--- config.mk ---
export PLATFORM = asap7
export DESIGN_NAME = fetch_sequencer_flat
export DESIGN_NICKNAME = d
export VERILOG_FILES = /design/src/rtl/fetch_pkg.sv /design/src/rtl/fetch_sequencer_if.sv /design/src/rtl/return_stack.sv /design/src/rtl/fetch_sequencer.sv /design/src/flat_wrapper.sv
export SDC_FILE = /design/constraint.sdc
export NUM_CORES = 1
export LEC_CHECK = 0
export BUFFER_PORTS_ARGS = -buffer_cell BUFx2_ASAP7_75t_R
export CAP_MARGIN = 20
export CORE_UTILIZATION = 45
export CORNER = TC
export DETAILED_ROUTE_END_ITERATION = 16
export PLACE_DENSITY = 0.71
export SETUP_SLACK_MARGIN = 5.0
export SYNTH_ARGS = -nofsm -noshare
export SYNTH_HDL_FRONTEND = slang
export SYNTH_SLANG_ARGS = --single-unit
--- constraint.sdc ---
# times in ps, capacitances in fF
create_clock -name clock -period 415 [get_ports clock]
set_clock_uncertainty 20 [all_clocks]
set_input_delay 20.75 -clock clock [delete_from_list [all_inputs] [get_ports clock]]
set_output_delay 20.75 -clock clock [all_outputs]
set_load 2 [all_outputs]
--- src/rtl/fetch_pkg.sv ---
// Shared types and constants for the instruction fetch / sequencing stage.
package fetch_pkg;

  localparam int PC_W = 8;

  typedef enum logic [2:0] {
    S_FETCH_HI = 3'd0,
    S_FETCH_LO = 3'd1,
    S_ARG_HI   = 3'd2,
    S_ARG_LO   = 3'd3,
    S_EXEC     = 3'd4
  } fetch_state_e;

  localparam logic [3:0] OPR_JCN = 4'h1;
  localparam logic [3:0] OPR_JUN = 4'h4;
  localparam logic [3:0] OPR_JMS = 4'h5;
  localparam logic [3:0] OPR_BBL = 4'hC;

  // Opcodes followed by a second byte holding an 8-bit jump target.
  function automatic logic has_target(input logic [3:0] opr);
    return (opr == OPR_JCN) || (opr == OPR_JUN) || (opr == OPR_JMS);
  endfunction

endpackage

--- src/rtl/fetch_sequencer_if.sv ---
// Program-memory and decoder/datapath signals of the fetch stage.
interface fetch_sequencer_if;

  // inst_valid is a one-cycle execute strobe with no ready: the consumer must
  // act on opr/inst_operand in that cycle; the only back-pressure is halt.
  logic [3:0]                 data;
  logic                       take_branch;
  logic [fetch_pkg::PC_W-1:0] addr;
  logic                       nibble_sel;
  logic [3:0]                 opr;
  logic [3:0]                 inst_operand;
  logic                       inst_valid;

  modport master (
    input  data, take_branch,
    output addr, nibble_sel, opr, inst_operand, inst_valid
  );

  modport slave (
    output data, take_branch,
    input  addr, nibble_sel, opr, inst_operand, inst_valid
  );

endinterface

--- src/rtl/return_stack.sv ---
// Circular return-address stack; a push onto a full stack drops the oldest entry.
module return_stack
  import fetch_pkg::*;
#(
  parameter int STACK_DEPTH = 3
) (
  input  logic            clock,
  input  logic            reset,
  input  logic            push,
  input  logic            pop,
  input  logic [PC_W-1:0] push_data,
  output logic [PC_W-1:0] pop_data,
  output logic [1:0]      depth,
  output logic            overflow
);

  localparam logic [1:0] LAST = 2'(STACK_DEPTH - 1);
  localparam logic [1:0] FULL = 2'(STACK_DEPTH);

  logic [PC_W-1:0] mem_q [STACK_DEPTH];
  logic [1:0]      top_q;
  logic [1:0]      top_next;
  logic [1:0]      top_prev;

  // top_q is the next slot to write; when full it also points at the oldest entry.
  assign top_next = (top_q == LAST) ? 2'd0 : top_q + 2'd1;
  assign top_prev = (top_q == 2'd0) ? LAST : top_q - 2'd1;
  assign pop_data = (depth == 2'd0) ? '0 : mem_q[top_prev];

  always_ff @(posedge clock) begin
    if (reset) begin
      top_q    <= 2'd0;
      depth    <= 2'd0;
      overflow <= 1'b0;
      for (int i = 0; i < STACK_DEPTH; i++) mem_q[i] <= '0;
    end else if (push) begin
      mem_q[top_q] <= push_data;
      top_q        <= top_next;
      if (depth == FULL) overflow <= 1'b1;
      else               depth    <= depth + 2'd1;
    end else if (pop && (depth != 2'd0)) begin
      top_q <= top_prev;
      depth <= depth - 2'd1;
    end
  end

endmodule

--- src/rtl/fetch_sequencer.sv ---
// Instruction fetch and program sequencing: nibble fetch FSM, program counter
// and JCN/JUN/JMS/BBL resolution.
module fetch_sequencer
  import fetch_pkg::*;
#(
  parameter int STACK_DEPTH = 3
) (
  input  logic              clock,
  input  logic              reset,
  input  logic              halt,
  fetch_sequencer_if.master bus,
  output logic [1:0]        stack_depth,
  output logic              stack_overflow,
  output fetch_state_e      debug_state
);

  fetch_state_e    state_q, state_d;
  logic [PC_W-1:0] pc_q, pc_d, target_q, target_d;
  logic [PC_W-1:0] pc_plus1, pc_plus2, pop_data;
  logic [3:0]      opr_q, opr_d, operand_q, operand_d;
  logic            push, pop;

  assign pc_plus1 = pc_q + PC_W'(1);
  assign pc_plus2 = pc_q + PC_W'(2);

  always_ff @(posedge clock) begin
    if (reset) begin
      state_q   <= S_FETCH_HI;
      pc_q      <= '0;
      target_q  <= '0;
      opr_q     <= '0;
      operand_q <= '0;
    end else if (!halt) begin
      state_q   <= state_d;
      pc_q      <= pc_d;
      target_q  <= target_d;
      opr_q     <= opr_d;
      operand_q <= operand_d;
    end
  end

  always_comb begin
    state_d   = state_q;
    pc_d      = pc_q;
    target_d  = target_q;
    opr_d     = opr_q;
    operand_d = operand_q;
    push      = 1'b0;
    pop       = 1'b0;
    case (state_q)
      S_FETCH_HI: begin
        opr_d   = bus.data;
        state_d = S_FETCH_LO;
      end
      S_FETCH_LO: begin
        operand_d = bus.data;
        state_d   = has_target(opr_q) ? S_ARG_HI : S_EXEC;
      end
      S_ARG_HI: begin
        target_d[7:4] = bus.data;
        state_d       = S_ARG_LO;
      end
      S_ARG_LO: begin
        target_d[3:0] = bus.data;
        state_d       = S_EXEC;
      end
      S_EXEC: begin
        state_d = S_FETCH_HI;
        case (opr_q)
          OPR_JUN: pc_d = target_q;
          OPR_JMS: begin
            push = 1'b1;
            pc_d = target_q;
          end
          OPR_JCN: pc_d = bus.take_branch ? target_q : pc_plus2;
          OPR_BBL: begin
            pop  = 1'b1;
            pc_d = pop_data;
          end
          default: pc_d = pc_plus1;
        endcase
      end
      default: state_d = S_FETCH_HI;
    endcase
  end

  // The target byte sits right after the opcode byte, so ARG reads from pc+1.
  assign bus.addr         = ((state_q == S_ARG_HI) || (state_q == S_ARG_LO)) ? pc_plus1 : pc_q;
  assign bus.nibble_sel   = (state_q == S_FETCH_LO) || (state_q == S_ARG_LO) || (state_q == S_EXEC);
  assign bus.inst_valid   = (state_q == S_EXEC) && !halt;
  assign bus.opr          = opr_q;
  assign bus.inst_operand = operand_q;
  assign debug_state      = state_q;

  return_stack #(
    .STACK_DEPTH(STACK_DEPTH)
  ) u_return_stack (
    .clock    (clock),
    .reset    (reset),
    .push     (push && !halt),
    .pop      (pop && !halt),
    .push_data(pc_plus2),
    .pop_data (pop_data),
    .depth    (stack_depth),
    .overflow (stack_overflow)
  );

endmodule

--- src/flat_wrapper.sv ---
// flat-port wrapper written by rule: the top's interface ports become plain ports
module fetch_sequencer_flat import fetch_pkg::*;
#(
  parameter int STACK_DEPTH = 3
)
  (clock, reset, halt, stack_depth, stack_overflow, debug_state, bus_data, bus_take_branch, bus_addr, bus_nibble_sel, bus_opr, bus_inst_operand, bus_inst_valid);
  fetch_sequencer_if bus_i ();
  input  logic clock;
  input  logic reset;
  input  logic halt;
  output logic [1:0] stack_depth;
  output logic stack_overflow;
  output fetch_state_e debug_state;
  input wire logic [$bits(bus_i.data)-1:0] bus_data;
  input wire logic [$bits(bus_i.take_branch)-1:0] bus_take_branch;
  output wire logic [$bits(bus_i.addr)-1:0] bus_addr;
  output wire logic [$bits(bus_i.nibble_sel)-1:0] bus_nibble_sel;
  output wire logic [$bits(bus_i.opr)-1:0] bus_opr;
  output wire logic [$bits(bus_i.inst_operand)-1:0] bus_inst_operand;
  output wire logic [$bits(bus_i.inst_valid)-1:0] bus_inst_valid;
  assign bus_i.data = bus_data;
  assign bus_i.take_branch = bus_take_branch;
  assign bus_addr = bus_i.addr;
  assign bus_nibble_sel = bus_i.nibble_sel;
  assign bus_opr = bus_i.opr;
  assign bus_inst_operand = bus_i.inst_operand;
  assign bus_inst_valid = bus_i.inst_valid;
  fetch_sequencer #(.STACK_DEPTH(STACK_DEPTH)) u_core (.clock(clock), .reset(reset), .halt(halt), .bus(bus_i), .stack_depth(stack_depth), .stack_overflow(stack_overflow), .debug_state(debug_state));
endmodule
**After elaboration in Yosys (flattened, before gate mapping)**

Memories as Yosys holds them, arrays and structs flattened.
Index checks and enable logic that the tools add are counted.
Widths: inputs -> output; s select.

- Memory bits (writable): 24
- Memories kept: 1
- Register bits after elaboration: 32
- Word-level logic and storage cells: 77

- Reduce and logical (&&, ||, !) cells: 24
- Mux-type cells: 25
- Eq/ne operators: 11
- Bitwise operators: 1
- $add $sub $neg: 6

Memories:

| memory | words | width | read ports | clocked after memory_dff | write ports | line | text |
|---|---|---|---|---|---|---|---|
| u_core.u_return_stack.mem_q | 3 | 8 | 1 | 0 | 3 | return_stack.sv:20 | `logic [PC_W-1:0] mem_q [STACK_DEPTH];` |

Operator list:

| kind | count |
|---|---|
| $mux 8 | 4 |
| $pmux 8 s3 | 1 |
| $mux 2 | 8 |
| $reduce_and 2->1 | 7 |
| $pmux 3 s4 | 1 |
| $mux 1 | 10 |
| $add 8x1->8 const B | 1 |
| $add 8x2->8 const B | 1 |
| $eq 4x3->1 const B | 2 |
| $reduce_or 8->1 | 1 |
| $eq 3x2->1 const B | 2 |
| $logic_or 1x1->1 | 5 |
| $add 2x1->2 const B | 2 |
| $eq 2x2->1 const B | 2 |
| $eq 4x1->1 const B | 1 |
| $eq 4x4->1 const B | 1 |
| $logic_and 1x1->1 | 4 |
| $logic_not 2->1 | 2 |
| $reduce_bool 2->1 | 2 |
| $sub 2x1->2 const B | 2 |
| $eq 3x1->1 const B | 1 |
| $eq 3x3->1 const B | 1 |
| $logic_not 3->1 | 1 |
| $mux 3 | 1 |
| other kinds (4) | 4 |

**Longest topological paths before layout**

Gate-level depths: netlist of the first run.

- Depth after elaboration: 9
- Mapped depth: 8
- Depth with buffers taken out: 6

**Hierarchy**

A second synthesis of the first run with hierarchy kept.

- Cells, all modules: 378
- Area, all modules: 47.764 um^2

By module, submodules not included:

| module | area an instance (um^2) | cells each | times used | seq. area each (um^2) |
|---|---|---|---|---|
| fetch_sequencer | 26.171 | 215 | 1 | 7.873 |
| return_stack | 21.593 | 163 | 1 | 8.456 |

**Least setup slack after synthesis of the first run**

No wires, ideal clock.

- Kind: reg2reg
- Start: register u_core.state_q[1], in the netlist u_core.debug_state[1]
- End: memory u_core.u_return_stack.mem_q[0][7]
- Slack: 105.9 ps
- Cell stages (with the launch flop): 8
- Data arrival time: 268.1 ps
- Data required time: 374.0 ps
- Setup time: 21.0 ps
- Buffers on the path: 1
- Cell sequence: DFFHQNx1 -> INVx3 -> OR4x2 -> INVx3 -> BUFx12f -> AND5x2 -> INVx4 -> OAI21x1

RTL lines:

| what | line | text |
|---|---|---|
| start: declaration | fetch_sequencer.sv:17 | `fetch_state_e state_q, state_d;` |
| start signal: assignment | fetch_sequencer.sv:34 | `state_q <= state_d;` |
| end: declaration | return_stack.sv:20 |  |

**Worst setup path in the final report of the first run**

- Start: register u_core.pc_q[3]
- End: output bus_addr[7]

- Longest elaborated chain between the ends: 2

RTL lines:

| what | line | text |
|---|---|---|
| start: declaration | fetch_sequencer.sv:18 | `logic [PC_W-1:0] pc_q, pc_d, target_q, target_d;` |
| start signal: assignment | fetch_sequencer.sv:35 | `pc_q <= pc_d;` |
| $add 8x1->8 | fetch_sequencer.sv:23 | `assign pc_plus1 = pc_q + PC_W'(1);` |
| $mux 8 | fetch_sequencer.sv:88 | `assign bus.addr = ((state_q == S_ARG_HI) \|\| (state_q == S_ARG_LO)) ? pc_plus1 : pc_q;` |
| end: declaration | flat_wrapper.sv:16 | `output wire logic [$bits(bus_i.addr)-1:0] bus_addr;` |

Every way passes these cells.

==> results of run 1 <==
==> state kept, by name, summed over array words and instances, names as in the netlist <==
register / flops
u_core.u_return_stack.depth: 2
u_core.u_return_stack.top_q: 2
u_core.bus.opr: 4
u_core.u_return_stack.mem_q: 24
u_core.u_return_stack.overflow: 1
u_core.pc_q: 8
u_core.target_q: 8
u_core.debug_state: 3
u_core.bus.inst_operand: 4
==> per-stage QoR <==
step / instance area, µm² / cells / setup WS [ps] / utilization (%)
2_1_floorplan: 47.01 / 371 / 105.9 / -
3_3_place_gp: 49.47 / 453 / 96.85 / 48.78
3_5_place_dp: 49.47 / 453 / 92.83 / 48.78
4_1_cts: 50.91 / 471 / 35.16 / 50.20
5_1_grt: 50.91 / 471 / 23.96 / 50.20
6_report: 50.91 / 471 / 36.48 / 50.20
==> routing by layer <==
layer	GRT usage (%)	wire, µm	share of wire [%]
M2	18.20	377	42
M3	13.94	422	47
M4	1.818	72	8.1
M5	1.824	22	2.5
M6	0	0	0
M7	0	0	0
==> final cells by class <==
class | instances | area, µm²
flip-flops and latches | 56 | 16.33
multi-input cells | 241 | 26.01
well taps | 74 | 2.158
fillers | 541 | 50.51
repair buffers | 50 | 3.762
clock buffers | 7 | 0.6415
inverters | 43 | 2.012
==> cells by family (layout without fill, tap and decap cells) <==
family | count (synthesis) | after routing | synth area share [%]
flops | 56 | 56 | 34.74
compound gates | 110 | 110 | 27.20
simple gates | 116 | 116 | 23.01
buf+inv | 74 | 100 | 9.926
xor+xnor | 15 | 15 | 5.118
==> power groups by stage <==
stage	clock network [mW]	registers, mW	logic [mW]
finish	0.0733	0.167	0.0387
CTS	0.0744	0.167	0.0388
global route	0.0776	0.167	0.0407
detailed placement	0	0.174	0.0370
global placement	0	0.174	0.0368
floorplan	0	0.173	0.0310
==> critical path, delay by kind of cell, from the launching register on <==
kind	cells	cell delay (ps)
xor+xnor	1	36
buf+inv	1	21
simple gates	3	137
flops	1	83
==> path summary, 6_finish.rpt <==
path	start	endpoint
worst min register to register	u_core.u_return_stack.mem_q[1][5]$_SDFFCE_PN0P_	u_core.u_return_stack.mem_q[1][5]$_SDFFCE_PN0P_
worst max-delay path	u_core.pc_q[3]$_SDFFE_PP0P_	bus_addr[7]
worst min-delay path	reset	u_core.u_return_stack.overflow$_SDFFE_PP0P_
worst max register to register	u_core.debug_state[1]$_SDFFE_PP0N_	u_core.u_return_stack.mem_q[2][7]$_SDFFCE_PN0P_
==> cell usage after synthesis <==
cell type,n
AO22x1_ASAP7_75t_R,1
OAI22x1_ASAP7_75t_R,9
AOI21x1_ASAP7_75t_R,2
OAI21x1_ASAP7_75t_R,23
INVx1_ASAP7_75t_R,39
XNOR2x2_ASAP7_75t_R,4
OR3x2_ASAP7_75t_R,1
OA21x2_ASAP7_75t_R,8
BUFx2_ASAP7_75t_R,24
OA211x2_ASAP7_75t_R,33
AO221x1_ASAP7_75t_R,4
OR4x2_ASAP7_75t_R,1
AND3x1_ASAP7_75t_R,8
NOR2x1_ASAP7_75t_R,9
AO222x2_ASAP7_75t_R,3
INVx3_ASAP7_75t_R,3
NAND3x1_ASAP7_75t_R,1
NAND2x1_ASAP7_75t_R,43
BUFx12f_ASAP7_75t_R,1
AND2x2_ASAP7_75t_R,11
BUFx6f_ASAP7_75t_R,2
AND4x1_ASAP7_75t_R,2
XOR2x2_ASAP7_75t_R,11
OR3x1_ASAP7_75t_R,27
AND5x2_ASAP7_75t_R,2
AO21x1_ASAP7_75t_R,23
AND5x1_ASAP7_75t_R,1
INVx4_ASAP7_75t_R,1
AO32x1_ASAP7_75t_R,1
BUFx3_ASAP7_75t_R,4
OR4x1_ASAP7_75t_R,6
AOI211x1_ASAP7_75t_R,1
DFFHQNx1_ASAP7_75t_R,56
AO33x2_ASAP7_75t_R,1
OR2x2_ASAP7_75t_R,4
AOI221x1_ASAP7_75t_R,1
==> run metrics, run 1 <==
outcome finished, violations left; violations in the final reports hold timing; max frequency 2642 MHz; synthesized instance count 371; total count of hold-check failures in the final report 1; required time at the worst-slack endpoint 374 ps; die width 12.22 µm; worst rel slew slack 68.19%; Post-CTS Hold Fix Bufs 11; clock-pin slew reported for the worst setup and hold paths after clock tree synthesis 48 ps; ports placed on the boundary 32; global-route wire length before repair 1.439 mm; leakage power figure 49.31 nW; number of nets at the end of the flow 405; leading area contributor after synthesis DFFHQNx1_ASAP7_75t_R; CTS tree built; initial core utilization 46.35%; antenna viol nets, final 0; overall global routing resource usage 7.325%; Worst Setup Start Kind flop; Synth warnings 1; number of stages on the worst hold path 3; Net Sw Frac 26.58%; worst reg-to-reg path cell count 6; net load switching power 0.07414 mW; cells traversed along the worst timing path OR4x1 > OR3x2 > NOR2x1 > XNOR2x2 > BUFx2; floorplan core area 101.4 µm²; area share of the leading cell type in the synthesized netlist 34.74%; pin slew with the least headroom to its limit 101.8 ps; number of design-rule violations left by the first detailed-router iteration 137; count of vias placed by the detailed router 3,376; WS Path Type reg -> out; synthesized net count 379; Final min period 378.5 ps; maximum fanout along the worst path 8; clock root buffer master BUFx2_ASAP7_75t_R; ratio of cells with drive above 1 in the final layout 35.26%; DRT Wirelength 894 µm; largest vdd supply drop 0.002140 V; Worst path max stage delay 83 ps; most frequent standard cell in the layout excluding fill and tap cells DFFHQNx1_ASAP7_75t_R; number of design rule violations left after detail routing 0; via count normalized by instance count 7.168; worst hold slack across all endpoints -0.2362 ps; Hold WC Path Type in -> reg; total number of placement rows 37; post-detailed-route wirelength per cell 1.898 µm; setup slack on the worst flop-to-flop path 80 ps; sequential share of the synthesized area 34.74%; aggregate global routing overflow 0; 1st-pass router iterations 3; share of power burned in combinational logic 13.9%; Post-DP HPWL 651.3 µm; total power of the final layout 0.2789 mW; synthesis-to-finish area growth 8.313%; count of antenna diodes in the layout 0; post-cts gate resize count 0; final setup vio count 0; critical path endpoint category output port; number of buffers inserted by port buffering 31; Total Die Area 149.3 µm²; Num Clock Sinks 56; DIE HEIGHT 12.22 µm; Setup TNS Final 0 ps; Clock Latency Late Sink 59 ps; power density normalized to cell area 5479 nW/µm²; number of buffers between clock root and the deepest sink 2; largest net degree at the start of global routing 26; Post-Synthesis Cell Area 47.01 µm²; Final Cycle Share 91.21%; number of CTS-inserted buffers 5; number of max-slew violations in the final report 0; part of the total power dissipated in the clock network 26.3%; internal power 0.2047 mW; CTS HTree Levels 2; Post-Syn Area per Cell 0.1267 µm²; GPL Wtd Cong 0.5478; via count of the first global-routing pass 3,050; flip-flop and latch count after synthesis 56; CP arrival 338 ps; number of post-CTS setup repair buffers 0; count of different cell masters after synthesis 36; commonest cells after routing, fill and taps aside DFFHQNx1_ASAP7_75t_R (56), BUFx2_ASAP7_75t_R (48), NAND2x1_ASAP7_75t_R (43); RSZ-0062 raised after global routing false; number of maximum-capacitance constraint violations 0; Reg power frac 59.9%; cell at the slowest stage of the critical path DFFHQNx1_ASAP7_75t_R; top cells by area in the synthesized netlist DFFHQNx1_ASAP7_75t_R (35%), OA211x2_ASAP7_75t_R (8.2%), NAND2x1_ASAP7_75t_R (8.0%), OAI21x1_ASAP7_75t_R (5.7%), OR3x1_ASAP7_75t_R (5.0%)
(Power assumes the default switching activity.)
==> run 2: changes to the inputs <==
- ABC_AREA: not set -> 1
==> run 2 against run 1 <==
The run now ends clean. Clock power up 12%. First-iteration DRC count down 52%. Flip-flop and latch count unchanged. Cell area up 3.5%. Total power up 7.6%. Register-to-register slack better by 4 ps. Synthesized cell count unchanged. Sequential share of layout area down 1.1 points. Largest cell class unchanged.
==> run metrics, run 2 <==
Synth Flop Type DFFHQNx1_ASAP7_75t_R; number of buffers inserted by port buffering 31; worst hold slack across all endpoints 0.9586 ps; sequential share of the synthesized area 34.65%; Total Die Area 149.6 µm²; CP arrival 344 ps; count of vias placed by the detailed router 3,242; setup slack on the worst flop-to-flop path 84 ps; maximum fanout along the worst path 10; leakage power figure 47.60 nW; floorplan core area 102.0 µm²; max FFs per register 24; DRT Wirelength 872 µm; most frequent standard cell in the layout excluding fill and tap cells BUFx2_ASAP7_75t_R; antenna viol nets, final 0; post-cts gate resize count 0; largest net degree at the start of global routing 26; Post-Syn Area per Cell 0.1270 µm²; post-layout utilization of the core 51.68%; FF/Latch Area 16.33 µm²; aggregate global routing overflow 0; commonest cells after routing, fill and taps aside BUFx2_ASAP7_75t_R (57), DFFHQNx1_ASAP7_75t_R (56), NAND2x1_ASAP7_75t_R (49); ratio of cells with drive above 1 in the final layout 30.62%; number of CTS-inserted buffers 5; Clock Latency Late Sink 64 ps; overall global routing resource usage 7.244%; required time at the worst-slack endpoint 374 ps; outcome complete, no violations; number of post-CTS setup repair buffers 0; DIE HEIGHT 12.23 µm; number of maximum-capacitance constraint violations 0; via count normalized by instance count 6.589; total count of hold-check failures in the final report 0; worst rel slew slack 59.18%; flip-flop and latch count after synthesis 56; die width 12.23 µm; via count of the first global-routing pass 3,014; number of design-rule violations left by the first detailed-router iteration 66; largest vdd supply drop 0.001994 V; total power of the final layout 0.3001 mW; leading area contributor after synthesis DFFHQNx1_ASAP7_75t_R; Hold WC Path Type in -> reg; number of design rule violations left after detail routing 0; 1st-pass router iterations 2; synthesis-to-finish area growth 11.82%; area share of the leading cell type in the synthesized netlist 34.65%; CTS tree built; Post-synth ARST share 0%; synthesized instance count 371; Num Clock Sinks 56; power density normalized to cell area 5694 nW/µm²; initial core utilization 46.22%; synthesized net count 379; final setup vio count 0; WS Path Type reg -> out; pin slew with the least headroom to its limit 130.6 ps; top-count cell post-synth DFFHQNx1_ASAP7_75t_R; Post-Synthesis Cell Area 47.12 µm²; clock root buffer master BUFx2_ASAP7_75t_R; critical path endpoint category output port; top cells by area in the synthesized netlist DFFHQNx1_ASAP7_75t_R (35%), NAND2x1_ASAP7_75t_R (9.1%), OAI21x1_ASAP7_75t_R (7.4%), NOR2x1_ASAP7_75t_R (5.4%), INVx1_ASAP7_75t_R (4.5%); count of different cell masters after synthesis 33; Synth warnings 1; leading post-synthesis cells by instance count DFFHQNx1_ASAP7_75t_R (56), NAND2x1_ASAP7_75t_R (49), INVx1_ASAP7_75t_R (48), OAI21x1_ASAP7_75t_R (30), NOR2x1_ASAP7_75t_R (29); global-route wire length before repair 1.421 mm; Post-DP HPWL 667.9 µm; area of combinational cells with multiple inputs 26.78 µm²; Final min period 384.5 ps; number of max-slew violations in the final report 0; Final Cycle Share 92.64%; leading registers by flop count u_core.u_return_stack.mem_q: 24 flops, u_core.pc_q: 8 flops, u_core.target_q: 8 flops; clock-pin slew reported for the worst setup and hold paths after clock tree synthesis 55 ps; max frequency 2601 MHz; GPL Wtd Cong 0.5676; Setup TNS Final 0 ps; Worst Setup Start Kind flop; RSZ-0062 raised after global routing false; number of nets at the end of the flow 425; register with the highest flop count u_core.u_return_stack.mem_q; CTS HTree Levels 2; count of antenna diodes in the layout 0; total number of placement rows 37; post-detailed-route wirelength per cell 1.772 µm; ports placed on the boundary 32; number of buffers between clock root and the deepest sink 2; # fillers 516
run 2: changes by cell type after synthesis, moves of 7 or more:
cell and delta:
OR3x1_ASAP7_75t_R -22, NOR2x1_ASAP7_75t_R +20, OA211x2_ASAP7_75t_R -17, BUFx2_ASAP7_75t_R -16, AOI21x1_ASAP7_75t_R +15, INVx1_ASAP7_75t_R +9, AOI22x1_ASAP7_75t_R +7, OAI21x1_ASAP7_75t_R +7
run 2: repair_timing:
item / CTS / global route
hold buffers: 21 / 0
endpoints found under the setup margin: 0 / 0
hold endpoints to repair: 28 / 0
run 2: final cells by class:
type / instances / area share [%]
clock inverter: 2 / 0.4151
clock buffer: 6 / 1.079
sequential: 56 / 30.99
multi-input combinational: 245 / 50.83
tap: 74 / 4.095
timing repair buffer: 54 / 7.526
inverter: 55 / 5.064
run 2: critical path, stage by stage, from the launching register on:
cell	delay, ps
DFFHQNx1_ASAP7_75t_R	108
NOR2x2_ASAP7_75t_R	39
AND2x2_ASAP7_75t_R	33
NAND2x1_ASAP7_75t_R	23
OA21x2_ASAP7_75t_R	31
OAI21x1_ASAP7_75t_R	12
OAI21x1_ASAP7_75t_R	10
BUFx2_ASAP7_75t_R	24
run 2: cell families (layout without fill, tap and decap cells):
| family | Yosys count | after routing | synth area share, % |
|---|---|---|---|
| flops | 56 | 56 | 34.65 |
| buf+inv | 70 | 117 | 8.509 |
| xor+xnor | 12 | 12 | 4.084 |
| simple gates | 114 | 114 | 23.05 |
| compound gates | 119 | 119 | 29.70 |
run 2: worst paths after layout:
| path | startpoint | end | depth (start not counted) |
|---|---|---|---|
| min | reset | u_core.pc_q[2]$_SDFFE_PP0P_ | 5 |
| max | u_core.pc_q[1]$_SDFFE_PP0P_ | bus_addr[7] | 7 |
| max reg2reg | u_core.debug_state[2]$_SDFFE_PP0N_ | u_core.u_return_stack.mem_q[2][6]$_SDFFCE_PN0P_ | 7 |
| min reg2reg | u_core.u_return_stack.mem_q[0][2]$_SDFFCE_PN0P_ | u_core.u_return_stack.mem_q[0][2]$_SDFFCE_PN0P_ | 1 |
run 2: power breakdown:
part / internal (mW) / switching [mW] / total, mW
Sequential: 0.163 / 0.00607 / 0.169
Clock: 0.0261 / 0.0562 / 0.0824
Combinational: 0.0198 / 0.0289 / 0.0487
Total: 0.209 / 0.0912 / 0.300
run 2: metrics by stage:
stage	instances	setup slack [ps]	instance area, µm²
after global routing	492	18.03	52.69
after floorplan	371	139.6	47.12
after CTS	492	29.23	52.69
after detailed placement	463	94.57	50.37
final	492	30.53	52.69
after global placement	463	101.6	50.37
run 2: routing by layer:
| layer | wire [µm] | up-vias | global-route usage, % |
|---|---|---|---|
| M7 | 0 | - | 0 |
| M2 | 361 | 1754 | 16.91 |
| M4 | 69 | 20 | 2.272 |
| M6 | 0 | 0 | 0 |
| M5 | 19 | 0 | 1.631 |
| M1 | - | 1316 | - |
| M3 | 422 | 152 | 14.43 |
==> run 3: changes to the inputs <==
- SETUP_SLACK_MARGIN: 5.0 -> not set
- clock period: 415 -> 360 ps (I/O delays scaled with it)
==> run 3 against run 2 <==
Cell area grew 0.91%. Final cell count increased by 0.61%. Global-route usage increased by 0.085 points. Critical path depth stayed put. Die area stayed put. Utilization is 0.47 points higher. Wire length is 1.0% lower. Non-clock buffer count rose by 3. Combinational power is 18% higher. First-iteration DRC count shrank 17%. Setup slack got worse by 8.8 ps. Critical path type unchanged. Critical endpoint unchanged. Highest routed layer unchanged.
==> run metrics, run 3 (synthesized netlist as in run 2, its figures left out) <==
commonest cells after routing, fill and taps aside BUFx2_ASAP7_75t_R (58), DFFHQNx1_ASAP7_75t_R (55), NAND2x1_ASAP7_75t_R (49); Final Cycle Share 93.97%; synthesis-to-finish area growth 12.84%; WS Path Type reg -> out; M2 WL 362 µm; number of stages on the worst hold path 5; number of design-rule violations left by the first detailed-router iteration 55; aggregate global routing overflow 0; Total Die Area 149.6 µm²; count of vias placed by the detailed router 3,204; GPL Wtd Cong 0.5717; destination of the worst hold path u_core.pc_q[7]$_SDFFE_PP0P_; worst reg-to-reg path cell count 7; critical path endpoint category output port; number of buffers between clock root and the deepest sink 2; total number of placement rows 37; M4 routed WL 63 µm; number of CTS-inserted buffers 5; required time at the worst-slack endpoint 322 ps; number of buffers inserted by port buffering 31; DIE HEIGHT 12.23 µm; CP arrival 300 ps; Placed Instance Area 50.64 µm²; M3 wire length 422 µm; number of maximum-capacitance constraint violations 0; Num Clock Sinks 56; Worst Setup Start Kind flop; initial core utilization 46.22%; post-placement setup slack 68.67 ps; via count normalized by instance count 6.473; DRT Wirelength 863 µm; via count of the first global-routing pass 3,015; worst r2r src u_core.debug_state[2]$_SDFFE_PP0N_; leakage power figure 48.53 nW; outcome complete, no violations; CTS HTree Levels 2; final standard cell area without fillers 53.17 µm²; endpoint of the lowest-slack register-to-register path u_core.u_return_stack.mem_q[2][6]$_SDFFCE_PN0P_; number of design rule violations left after detail routing 0; leading registers by flop count u_core.u_return_stack.mem_q: 24 flops, u_core.pc_q: 8 flops, u_core.target_q: 8 flops; total count of hold-check failures in the final report 0; max frequency 2956 MHz; register with the highest flop count u_core.u_return_stack.mem_q; overall global routing resource usage 7.328%; worst hold slack across all endpoints 4.891 ps; floorplan core area 102.0 µm²; ratio of cells with drive above 1 in the final layout 31.35%; largest net degree at the start of global routing 26; setup slack on the worst flop-to-flop path 54 ps; count of antenna diodes in the layout 0; global-route wire length before repair 1.435 mm; number of nets at the end of the flow 428; Post-DP HPWL 668.7 µm; largest vdd supply drop 0.002331 V; hold wc startpoint reset; power density normalized to cell area 6763 nW/µm²; antenna viol nets, final 0; number of max-slew violations in the final report 0; die width 12.23 µm; pin slew with the least headroom to its limit 128.8 ps; most frequent standard cell in the layout excluding fill and tap cells BUFx2_ASAP7_75t_R; ports placed on the boundary 32; maximum fanout along the worst path 5; final setup vio count 0; RSZ-0062 raised after global routing false; Hold WC Path Type in -> reg; clock root buffer master BUFx2_ASAP7_75t_R; Setup TNS Final 0 ps; 1st-pass router iterations 4; Final min period 338.3 ps; total power of the final layout 0.3596 mW; CTS tree built; post-detailed-route wirelength per cell 1.743 µm; minimum setup slack in the final design 21.72 ps; Clock Latency Late Sink 62 ps; worst rel slew slack 59.75%; max FFs per register 24; clock-pin slew reported for the worst setup and hold paths after clock tree synthesis 49 ps; # fillers 544
## run 3: worst max path at each step
stage,cells after the start,end,from,slack (ps)
after detailed placement,7,u_core.u_return_stack.mem_q[2][3]$_SDFFCE_PN0P_,u_core.debug_state[2]$_SDFFE_PP0N_,69
after floorplan,9,u_core.u_return_stack.mem_q[2][0]$_SDFFCE_PN0P_,u_core.debug_state[2]$_SDFFE_PP0N_,85
after CTS,7,bus_addr[7],u_core.pc_q[2]$_SDFFE_PP0P_,10
final,7,bus_addr[7],u_core.pc_q[2]$_SDFFE_PP0P_,22
after global routing,7,bus_addr[7],u_core.pc_q[2]$_SDFFE_PP0P_,8
after global placement,7,u_core.u_return_stack.mem_q[2][1]$_SDFFCE_PN0P_,u_core.debug_state[2]$_SDFFE_PP0N_,71
## run 3: power by group
part / total [mW] / internal (mW) / leakage, nW / switching [mW]
combinational: 0.0577 / 0.0233 / 34.9 / 0.0344
clock: 0.108 / 0.0495 / 1.26 / 0.0588
sequential: 0.194 / 0.188 / 12.4 / 0.00599
## run 3: routing by layer
metal / vias up / track usage [%] / part of all wire (%)
M1: 1322 / - / -
M4: 17 / 1.978 / 7.3
M2: 1732 / 17.23 / 42
M3: 133 / 14.84 / 49
M7: - / 0 / 0
M6: 0 / 0 / 0
M5: 0 / 1.520 / 1.6
## run 3: final cells by class
| class | instances | area (µm²) | area share [%] |
|---|---|---|---|
| sequential | 56 | 16.34 | 30.74 |
| tap | 74 | 2.158 | 4.058 |
| multi-input combinational | 245 | 26.78 | 50.37 |
| timing repair buffer | 57 | 4.228 | 7.952 |
| inverter | 55 | 2.668 | 5.018 |
| clock buffer | 8 | 0.9914 | 1.865 |
## run 3: repair_timing
item / CTS / global route
endpoints found under the setup margin: 0 / 1
gates resized for setup: 0 / 1
setup buffers: 0 / 0
hold endpoints to repair: 28 / 0
hold buffers: 21 / 0
## run 3: worst max-delay path: stages (launching register included)
cell	delay, ps
DFFHQNx2_ASAP7_75t_R	86
NOR2x2_ASAP7_75t_R	26
AND2x2_ASAP7_75t_R	29
NAND2x1_ASAP7_75t_R	17
OA21x2_ASAP7_75t_R	30
OAI21x1_ASAP7_75t_R	15
OAI21x1_ASAP7_75t_R	12
BUFx2_ASAP7_75t_R	24
## run 3: through the flow
| stage | instances | utilization [%] |
|---|---|---|
| after floorplan | 371 | - |
| after detailed placement | 466 | 49.66 |
| after global routing | 495 | 52.15 |
| after CTS | 495 | 52.14 |
| after global placement | 466 | 49.66 |
| final | 495 | 52.15 |
